===== src/rtl/gpio_port_pkg.sv =====
// Shared opcodes, FSM states and constants for the GPIO port responder.
package gpio_port_pkg;

    typedef enum logic [3:0] {
        OP_WRITE_OUT = 4'h1,
        OP_WRITE_DIR = 4'h2,
        OP_SET       = 4'h3,
        OP_CLR       = 4'h4,
        OP_TGL       = 4'h5,
        OP_READ_PINS = 4'h8,
        OP_READ_OUT  = 4'h9,
        OP_READ_DIR  = 4'hA,
        OP_WAIT_EDGE = 4'hC
    } op_e;

    typedef enum logic [1:0] {
        ST_IDLE = 2'd0,
        ST_WAIT = 2'd1,
        ST_RESP = 2'd2
    } state_e;

    localparam logic [12:0] CLKCMD_PATTERN = 13'h1C00;
    localparam logic [7:0]  TIMEOUT_FLAG   = 8'h80;
    localparam logic [15:0] UNKNOWN_DATA   = 16'hFFFF;

endpackage


===== src/rtl/gpio_port_responder_pin_sync_edge.sv =====
// Two-flop pin synchronizer plus a snapshot/mask pair used to detect masked
// changes on the synchronized pins while a wait-for-edge is pending.
module pin_sync_edge
    import gpio_port_pkg::*;
#(
    parameter int PINCOUNT = 8
) (
    input  logic                i_clk,
    input  logic                i_rst,
    input  logic                i_clk_en,
    input  logic                i_capture,
    input  logic [PINCOUNT-1:0] i_pins,
    input  logic [PINCOUNT-1:0] i_mask,
    output logic [PINCOUNT-1:0] o_synced,
    output logic                o_changed
);

    logic [PINCOUNT-1:0] r_meta;
    logic [PINCOUNT-1:0] r_sync;
    logic [PINCOUNT-1:0] r_snap;
    logic [PINCOUNT-1:0] r_mask;

    always_ff @(posedge i_clk or posedge i_rst) begin
        if (i_rst) begin
            r_meta <= '0;
            r_sync <= '0;
            r_snap <= '0;
            r_mask <= '0;
        end else if (i_clk_en) begin
            r_meta <= i_pins;
            r_sync <= r_meta;
            // Snapshot is the synced value seen in the accept cycle.
            if (i_capture) begin
                r_snap <= r_sync;
                r_mask <= i_mask;
            end
        end
    end

    assign o_synced  = r_sync;
    assign o_changed = |((r_sync ^ r_snap) & r_mask);

endmodule


===== src/rtl/gpio_port_responder.sv =====
// Device-side responder for one IO port command bundle: decodes command words,
// drives a small GPIO block and returns register/memory responses.
module gpio_port_responder
    import gpio_port_pkg::*;
#(
    parameter int          PINCOUNT      = 8,
    parameter logic [7:0]  RESETOUT      = 8'h00,
    parameter logic [15:0] TIMEOUTCYCLES = 16'd0
) (
    input  logic                sys_clk,
    input  logic                async_rst,
    input  logic                clk_en,
    input  logic                CmdEn,
    output logic                CmdReady,
    input  logic                CmdResponseRequested,
    input  logic [3:0]          CmdDestReg,
    input  logic [15:0]         CmdData,
    output logic                RespACK,
    input  logic                RespREQ,
    output logic                RespRegFlag,
    output logic                RespMemFlag,
    output logic [3:0]          RespDestReg,
    output logic [15:0]         RespData,
    input  logic [PINCOUNT-1:0] PinsIn,
    output logic [PINCOUNT-1:0] PinsOut,
    output logic [PINCOUNT-1:0] PinsOE,
    output logic [1:0]          DbgState
);

    // Handshakes: a command transfers on a rising edge with CmdEn && CmdReady
    // (and clk_en); a response transfers on a rising edge with RespACK && RespREQ
    // (and clk_en), and RespACK plus every Resp* field stay stable until then.

    state_e              r_state;
    state_e              w_next;
    logic [PINCOUNT-1:0] r_out;
    logic [PINCOUNT-1:0] r_oe;
    logic [15:0]         r_cnt;
    logic [3:0]          r_tag;
    logic                r_ack;
    logic                r_reg;
    logic                r_mem;
    logic [3:0]          r_dest;
    logic [15:0]         r_data;

    logic [3:0]          w_op;
    logic [7:0]          w_arg8;
    logic [PINCOUNT-1:0] w_arg;
    logic                w_cmd;
    logic                w_timeout;
    logic                w_resp_done;
    logic [PINCOUNT-1:0] w_synced;
    logic                w_changed;
    logic [PINCOUNT-1:0] w_out_nxt;
    logic [PINCOUNT-1:0] w_oe_nxt;
    logic                w_capture;
    logic                w_resp_load;
    logic                w_resp_reg;
    logic                w_resp_mem;
    logic [3:0]          w_resp_dest;
    logic [15:0]         w_resp_data;
    logic                w_unused;

    assign CmdReady = (r_state == ST_IDLE) && clk_en;
    assign w_op     = CmdData[15:12];
    assign w_arg8   = CmdData[7:0];
    assign w_arg    = w_arg8[PINCOUNT-1:0];
    assign w_unused = ^CmdData[11:8];

    // Clock-control words share this bus and are swallowed without effect.
    assign w_cmd       = CmdEn && CmdReady && (CmdData[12:0] != CLKCMD_PATTERN);
    assign w_timeout   = (TIMEOUTCYCLES != 16'd0) && ((r_cnt + 16'd1) == TIMEOUTCYCLES);
    assign w_resp_done = (r_state == ST_RESP) && RespREQ;

    pin_sync_edge #(.PINCOUNT(PINCOUNT)) u_sync (
        .i_clk     (sys_clk),
        .i_rst     (async_rst),
        .i_clk_en  (clk_en),
        .i_capture (w_capture),
        .i_pins    (PinsIn),
        .i_mask    (w_arg),
        .o_synced  (w_synced),
        .o_changed (w_changed)
    );

    always_comb begin
        w_next      = r_state;
        w_out_nxt   = r_out;
        w_oe_nxt    = r_oe;
        w_capture   = 1'b0;
        w_resp_load = 1'b0;
        w_resp_reg  = 1'b0;
        w_resp_mem  = 1'b0;
        w_resp_dest = CmdDestReg;
        w_resp_data = 16'h0000;
        case (r_state)
            ST_IDLE: begin
                if (w_cmd) begin
                    case (w_op)
                        OP_WRITE_OUT, OP_SET, OP_CLR, OP_TGL: begin
                            w_resp_load = CmdResponseRequested;
                            w_resp_mem  = 1'b1;
                            w_resp_data = 16'(r_out);
                            if (w_op == OP_WRITE_OUT)  w_out_nxt = w_arg;
                            else if (w_op == OP_SET)   w_out_nxt = r_out | w_arg;
                            else if (w_op == OP_CLR)   w_out_nxt = r_out & ~w_arg;
                            else                       w_out_nxt = r_out ^ w_arg;
                        end
                        OP_WRITE_DIR: begin
                            w_resp_load = CmdResponseRequested;
                            w_resp_mem  = 1'b1;
                            w_resp_data = 16'(r_oe);
                            w_oe_nxt    = w_arg;
                        end
                        OP_READ_PINS, OP_READ_OUT, OP_READ_DIR: begin
                            w_resp_load = 1'b1;
                            w_resp_reg  = 1'b1;
                            if (w_op == OP_READ_PINS)     w_resp_data = 16'(w_synced);
                            else if (w_op == OP_READ_OUT) w_resp_data = 16'(r_out);
                            else                          w_resp_data = 16'(r_oe);
                        end
                        OP_WAIT_EDGE: begin
                            w_capture = 1'b1;
                            w_next    = ST_WAIT;
                        end
                        default: begin
                            w_resp_load = CmdResponseRequested;
                            w_resp_mem  = 1'b1;
                            w_resp_data = UNKNOWN_DATA;
                        end
                    endcase
                    if (w_resp_load) w_next = ST_RESP;
                end
            end
            ST_WAIT: begin
                w_resp_dest = r_tag;
                w_resp_reg  = 1'b1;
                // An edge seen in the same cycle as the timeout wins.
                if (w_changed) begin
                    w_resp_load = 1'b1;
                    w_resp_data = {8'h00, 8'(w_synced)};
                    w_next      = ST_RESP;
                end else if (w_timeout) begin
                    w_resp_load = 1'b1;
                    w_resp_data = {TIMEOUT_FLAG, 8'(w_synced)};
                    w_next      = ST_RESP;
                end
            end
            ST_RESP: begin
                if (RespREQ) w_next = ST_IDLE;
            end
            default: w_next = ST_IDLE;
        endcase
    end

    always_ff @(posedge sys_clk or posedge async_rst) begin
        if (async_rst) r_state <= ST_IDLE;
        else if (clk_en) r_state <= w_next;
    end

    always_ff @(posedge sys_clk or posedge async_rst) begin
        if (async_rst) begin
            r_out  <= RESETOUT[PINCOUNT-1:0];
            r_oe   <= '0;
            r_cnt  <= '0;
            r_tag  <= '0;
            r_ack  <= 1'b0;
            r_reg  <= 1'b0;
            r_mem  <= 1'b0;
            r_dest <= '0;
            r_data <= '0;
        end else if (clk_en) begin
            r_out <= w_out_nxt;
            r_oe  <= w_oe_nxt;
            if (w_capture) begin
                r_tag <= CmdDestReg;
                r_cnt <= '0;
            end else if (r_state == ST_WAIT) begin
                r_cnt <= r_cnt + 16'd1;
            end
            if (w_resp_load) begin
                r_ack  <= 1'b1;
                r_reg  <= w_resp_reg;
                r_mem  <= w_resp_mem;
                r_dest <= w_resp_dest;
                r_data <= w_resp_data;
            end else if (w_resp_done) begin
                r_ack <= 1'b0;
            end
        end
    end

    assign RespACK     = r_ack;
    assign RespRegFlag = r_reg;
    assign RespMemFlag = r_mem;
    assign RespDestReg = r_dest;
    assign RespData    = r_data;
    assign PinsOut     = r_out;
    assign PinsOE      = r_oe;
    assign DbgState    = r_state;

endmodule


===== config.mk =====
export PLATFORM = asap7
export DESIGN_NAME = gpio_port_responder
export DESIGN_NICKNAME = d
export VERILOG_FILES = /design/src/rtl/gpio_port_pkg.sv /design/src/rtl/gpio_port_responder_pin_sync_edge.sv /design/src/rtl/gpio_port_responder.sv
export SDC_FILE = /design/constraint.sdc
export NUM_CORES = 1
export LEC_CHECK = 0
export ABC_AREA = 1
export BUFFER_PORTS_ARGS = -buffer_cell BUFx2_ASAP7_75t_R
export CAP_MARGIN = 20
export CORE_MARGIN = 0.5
export CORE_UTILIZATION = 58
export CORNER = TC
export DETAILED_ROUTE_END_ITERATION = 10
export PLACE_DENSITY = 0.82
export RECOVER_POWER = 100
export REMOVE_ABC_BUFFERS = 1
export SLEW_MARGIN = 20
export SYNTH_ARGS = -nofsm -noshare
export SYNTH_HDL_FRONTEND = slang
export SYNTH_SLANG_ARGS = --single-unit
export TNS_END_PERCENT = 50

===== constraint.sdc =====
# times in ps, capacitances in fF
create_clock -name sys_clk -period 410 [get_ports sys_clk]
set_clock_uncertainty 10 [all_clocks]
set_input_delay 41 -clock sys_clk [delete_from_list [all_inputs] [get_ports sys_clk]]
set_output_delay 41 -clock sys_clk [all_outputs]
set_load 1 [all_outputs]

After elaboration in Yosys (flattened, before gate mapping)
Cells that the tools add are included.
- flip-flop bits (word level): 77
- bits in latches: 0
- RAM bits: 0
- memory bits (read-only): 0
- bits of input ports: 34
- word-level logic and storage cells: 84
- memories kept: 0
- add/subtract/negate cells: 0
- multipliers: 0
- divide/modulo/power cells: 0
- magnitude comparators: 0
- equal/unequal tests: 16
- shifts and indexed selects: 0
- multiplexer cells: 33
- bitwise logic cells: 6
- reduce and logical (&&, ||, !) cells: 16
- operator list (cell ; number):
    case mux 16 bit (4 select lines) ; 1
    two-way mux 8 bit ; 6
    case mux 16 bit (2 select lines) ; 1
    bitwise AND 8 bit ; 2
    equality test 4 bit, second input constant ; 4
    two-way mux 16 bit ; 1
    XOR 8 bit ; 2
    two-way mux 1 bit ; 14
    != test 13 bit, second input constant ; 1
    two-way mux 2 bit ; 5
    equality test 4 x 2 -> 1 bit, second input constant ; 2
    equality test 4 x 3 -> 1 bit, second input constant ; 2
    inverter 8 bit ; 1
    bitwise OR 8 bit ; 1
    AND reduction 4 bit ; 2
    OR reduction 4 bit ; 2
    OR reduction 8 bit ; 1
    case mux 1 bit (2 select lines) ; 3
    case mux 2 bit (3 select lines) ; 1
    AND reduction 2 bit ; 3
    AND reduction 5 bit ; 1
    equality test 4 x 1 -> 1 bit, second input constant ; 1
    logical AND 1 bit ; 4
    two-way mux 4 bit ; 1
    8 further kinds ; 9

Longest topological paths before layout
- word-level depth: 10
- depth in mapped cells: 11
- mapped depth without buffers: 10

Cells and area by module
From an unflattened synthesis, not the netlist that was laid out.
- cells, all modules: 527
- area total of the unflattened synthesis: 68.613 µm²
- modules (own cells, without submodules) (module ; times used ; cells an instance ; area an instance (µm²)):
    gpio_port_responder ; 1 ; 382 ; 46.408
    pin_sync_edge ; 1 ; 145 ; 22.205

Worst setup path before layout
No wires, ideal clock.
- path kind: register to register
- start: reg u_sync.r_sync[3] (netlist: u_sync.o_synced[3])
- end: reg r_data[0] (netlist: RespData[0])
- library setup time: 21.3 ps
- data arrival time: 281.8 ps
- data required time: 378.7 ps
- slack: 96.9 ps
- stages on the path, launching flop included: 10
- buffers on the path: 1
- clock period less this slack: 313.1 ps
- path through: DFFASRHQNx1 > INVx1 > NAND2x1 > AOI22x1 > NAND2x2 > OAI21x1 > AOI21x1 > BUFx6f > OAI21x1 > NAND2x2
- word-level cells in the longest chain between the ends: 6
- elaborated cells between the ends (all ways): 8
- classes of those cells: mux: 4; bitwise: 2; reduce/logical: 2
- RTL lines (what ; line ; source):
    start, declared ; gpio_port_responder_pin_sync_edge.sv:19 ; logic [PINCOUNT-1:0] r_sync;
    start signal, assigned ; gpio_port_responder_pin_sync_edge.sv:31 ; r_sync <= r_meta;
    XOR 8 bit (*) ; gpio_port_responder_pin_sync_edge.sv:41 ; assign o_changed = |((r_sync ^ r_snap) & r_mask);
    bitwise AND 8 bit (*) ; gpio_port_responder_pin_sync_edge.sv:41 ;
    OR reduction 8 bit (*) ; gpio_port_responder_pin_sync_edge.sv:41 ;
    two-way mux 1 bit ; gpio_port_responder.sv:139 ; if (w_changed) begin
    case mux 1 bit (2 select lines) ; gpio_port_responder.sv:96 ; case (r_state)
    AND reduction 2 bit (no line) ; - ;
    end signal, assigned ; gpio_port_responder.sv:186 ; r_data <= w_resp_data;
    end, declared ; gpio_port_responder.sv:44 ; logic [15:0] r_data;
Mark *: on every way between the ends. The rest lies on a longest branch, timed or not.
A chain may end at the register's enable or synchronous reset.

Worst setup path in the final report
- start: reg r_state[0] (netlist: DbgState[0])
- end: reg r_out[0] (netlist: PinsOut[0])
- word-level cells in the longest chain between the ends: 5
- RTL lines (what ; line ; source):
    start, declared ; gpio_port_responder.sv:34 ; state_e r_state;
    start signal, assigned ; gpio_port_responder.sv:158 ; else if (clk_en) r_state <= w_next;
    logical NOT 2 bit (*) ; gpio_port_responder.sv:64, gpio_port_responder.sv:96 ;
    logical AND 1 bit ; gpio_port_responder.sv:64 ; assign CmdReady = (r_state == ST_IDLE) && clk_en;
    logical AND 1 bit (2 in a row) ; gpio_port_responder.sv:71 ; assign w_cmd = CmdEn && CmdReady && (CmdData[12:0] != CLKCMD_PATTERN);
    AND reduction 4 bit (no line) (*) ; - ;
    end signal, assigned ; gpio_port_responder.sv:163 ; r_out <= RESETOUT[PINCOUNT-1:0];
    end signal, assigned ; gpio_port_responder.sv:173 ; r_out <= w_out_nxt;
    end, declared ; gpio_port_responder.sv:36 ; logic [PINCOUNT-1:0] r_out;
Marks and branches as above.

==> flow_summary.toml <==
[outcome]
result_of_the_run = "finished with violations"
violations_in_the_final_reports = "slew limit"

[detailed_routing]
m4WireLength_um = 124
remaining_drc_errors = 0
via_per_inst = 6.52
first_pass_iters = 4
drt_wl_total_mm = 1.31
m3WireLength_um = 678
route.detailed.wl_per_inst_um = 1.75
route.vias.total = 4862
drt-initial-drc-count = 75
drt.antenna.violating_nets = 0
length_of_routed_wiring_on_m2_um = 473

[sta]
slew_violations = 47
rsz_0062_raised_after_global_routing = "false"
final_hold_viol_count = 0
slew-limit-headroom = -0.210
final.min_clock_period_ps = 384
timing.final.setup_violations = 0
worst_slew_pin_slew_ps = 387
min_period_over_period = 0.938
fmax_mhz = 2600

[clocking]
cts_max_path_buffers = 2
cts_inserted_buffers = 9
clkLatencyLatePin_ps = 63
cts.repair_timing.setup_buffer_count = 0
numClockSinks = 70
clock_tree.root_cell = "BUFx4_ASAP7_75t_R"
post_cts_hold_buffer_count = 12
worst_setup_hold_path_clk_slew_ps = 22
clock_tree_from_tritoncts = "done"
cts_repair_resize_count = 0
htree_num_levels = 3

[cells_and_area]
drive_gt1_frac = 0.247
n_fill_cell = 615
fin_nets = 698
final_cell_count_no_fill = 746
antenna_cells = 0
area_growth_pct = 17.7
finalCoreUtilization = 0.700

[floorplan]
die_w_um = 11.7
ports = 76
coreArea_um2 = 112
floorplan.die_area_um2 = 137
core.rowCount = 39
floorplan.die.height_um = 11.7
initial_utilization = 0.595

[placement]
place.gp.congestion = 0.588
placed_cells = 710
hpwlAfterDp_mm = 1.02
numPortBuffers = 75

[setup_path]
setup.worst_path.start = "DbgState[0]"
timing.critical_path.slowest_stage_cell = "OAI21x1_ASAP7_75t_R"
crit_chain = "NAND2x1 -> NOR2x2 -> NAND2x1 -> AOI21x1 -> OAI21x1 -> BUFx2 -> NAND2x1 -> OA21x2"
crit_top_cell = "NAND2x1_ASAP7_75t_R"
worstPathArrival_ps = 420
crit_required_ps = 445
crit_path_max_incr_delay_ps = 79
critical_path_start_end_classification = "flop to flop"
critical_path_maximum_fanout = 13
worst_setup_path_end_kind = "flop"
timing.rr.start = "DbgState[0]"
setup.worst_path.start_class = "flop"

[logic_synthesis]
yosys-top-cells-area = "DFFASRHQNx1_ASAP7_75t_R 40%, OAI21x1_ASAP7_75t_R 10%, NOR2x1_ASAP7_75t_R 9.7%, AOI21x1_ASAP7_75t_R 6.3%, AO21x1_ASAP7_75t_R 6.0%"
synthFlopType = "DFFASRHQNx1_ASAP7_75t_R"
ys.warnings.count = 1
yosysTopAreaCell = "DFFASRHQNx1_ASAP7_75t_R"
synth_area_per_cell_um2 = 0.132
post_synth_most_frequent_cells = "74 x NOR2x1_ASAP7_75t_R, 73 x INVx1_ASAP7_75t_R, 70 x DFFASRHQNx1_ASAP7_75t_R, 57 x OAI21x1_ASAP7_75t_R, 46 x AO21x1_ASAP7_75t_R"
ys_async_sr_fraction = 1.00
ys_seq_elements = 70
netlist_instances = 505
yosys.cell_types.count = 27
count_leader_synth = "NOR2x1_ASAP7_75t_R"
synth.top_cell.area_share = 0.398
synth-seq-area-share = 0.398
syn_area_um2 = 66.7

[pwr]
power.clock.fraction = 0.150
share_comb_of_total_power = 0.450
total_leakage_power_nw = 52.5
netSwitchingPower_w = 0.000352
pwr-share-seq = 0.400
ir_drop_mv = 5.86
power.switching_fraction = 0.414
pd_cells_nw_per_um2 = 10800
power_report.internal_total_w = 0.000497

[global_routing]
first_global_vias = 4611
pin_count_of_the_biggest_net_entering_global_routing = 47
grt_ovf = 0
grt_pass1_wl_mm = 2.16
overall_global_routing_resource_usage = 0.123

[flow_run]
maxCapViolCount = 0

[worst_hold_path]
worst_hold_path_type = "input port to flop"
hold_start = "CmdDestReg[3]"
[power groups by stage]
stage	registers (W)	logic, W	clock network, W
2_1_floorplan	0.000336	0.000282	0
3_3_place_gp	0.000343	0.000374	0
3_5_place_dp	0.000346	0.000381	0
4_1_cts	0.000340	0.000384	0.000129
5_1_grt	0.000344	0.000404	0.000136
6_report	0.000339	0.000382	0.000128
[area by class of cell]
type	instances	area, um^2	area share
well taps	78	2.27	0.0290
flip-flops and latches	70	26.5	0.338
multi-input cells	326	33.5	0.427
tie cells	70	3.06	0.0390
repair buffers	107	7.93	0.101
inverters	80	3.63	0.0463
clock inverters	3	0.248	0.00316
clock buffers	12	1.24	0.0158
[per-stage QoR]
stage / setup TNS [ps] / hold slack [ps] / setup WS, ps / area [um^2] / total power, W
floorplan: -110 / 38.1 / -15.9 / 66.8 / 0.000618
global route: 0 / 5.94 / 15.2 / 78.4 / 0.000884
finish: 0 / 8.92 / 25.6 / 78.4 / 0.000849
CTS: 0 / 0.427 / 33.9 / 78.0 / 0.000853
global placement: 0 / 46.5 / 49.0 / 75.7 / 0.000718
detailed placement: 0 / 47.1 / 40.1 / 75.7 / 0.000726
[sequential cells by signal (all words and copies together) (netlist names)]
name,cells
RespDestReg,4
RespRegFlag,1
u_sync.r_meta,8
PinsOE,8
u_sync.r_mask,8
u_sync.o_synced,8
DbgState,2
RespACK,1
r_tag,4
PinsOut,8
u_sync.r_snap,8
RespData,9
RespMemFlag,1
[worst max-delay path: cells and delay by family (launching register included)]
family	cells	cell delay [ps]
buf+inv	1	48
flops	1	73
compound gates	3	154
simple gates	4	75
[cell usage in the layout (no fill, tap or decap)]
| cell type | instances |
|---|---|
| OR3x1_ASAP7_75t_R | 3 |
| OAI21x1_ASAP7_75t_R | 57 |
| AND3x1_ASAP7_75t_R | 11 |
| NOR2x2_ASAP7_75t_R | 2 |
| DFFASRHQNx1_ASAP7_75t_R | 70 |
| OA21x2_ASAP7_75t_R | 7 |
| TIEHIx1_ASAP7_75t_R | 70 |
| BUFx3_ASAP7_75t_R | 4 |
| AND2x2_ASAP7_75t_R | 11 |
| OAI22x1_ASAP7_75t_R | 6 |
| AND2x4_ASAP7_75t_R | 4 |
| OR2x2_ASAP7_75t_R | 1 |
| AOI211x1_ASAP7_75t_R | 3 |
| NAND2x2_ASAP7_75t_R | 11 |
| INVx3_ASAP7_75t_R | 4 |
| AOI22x1_ASAP7_75t_R | 2 |
| INVx1_ASAP7_75t_R | 73 |
| BUFx8_ASAP7_75t_R | 1 |
| BUFx2_ASAP7_75t_R | 104 |
| NAND3x1_ASAP7_75t_R | 3 |
| AO21x1_ASAP7_75t_R | 46 |
| INVx2_ASAP7_75t_R | 5 |
| AOI21x1_ASAP7_75t_R | 36 |
| BUFx6f_ASAP7_75t_R | 1 |
| INVx5_ASAP7_75t_R | 1 |
| AO221x1_ASAP7_75t_R | 4 |
| BUFx4_ASAP7_75t_R | 9 |
| NOR2x1_ASAP7_75t_R | 74 |
| NAND2x1_ASAP7_75t_R | 45 |
[final timing paths]
path                                   to  slack (ps)  cells past startpoint
max reg2reg                    PinsOut[0]          26                      8
min in group asynchronous  RespDestReg[0]          66                      2
min                              r_tag[3]           9                      4
max in group asynchronous       PinsOE[6]         139                      3
min reg2reg                       RespACK          46                      1
max                            PinsOut[0]          26                      8
[kinds of logic (layout without fill, tap and decap cells)]
| group | after synthesis | after routing | share of synthesized area |
|---|---|---|---|
| buf+inv | 108 | 202 | 0.0969 |
| compound gates | 161 | 161 | 0.268 |
| simple gates | 165 | 165 | 0.236 |
| flops | 70 | 70 | 0.398 |
| other cells | 1 | 70 | 0.000656 |
[per-layer routing]
layer | global-route usage | share of wire | up-vias
M3 | 0.254 | 0.52 | 298
M4 | 0.0297 | 0.095 | 47
M7 | 0 | 0 | -
M6 | 0 | 0 | 0
M1 | - | - | 1853
M5 | 0.0283 | 0.024 | 0
M2 | 0.294 | 0.36 | 2664
Power figures use the tool's default switching activity.
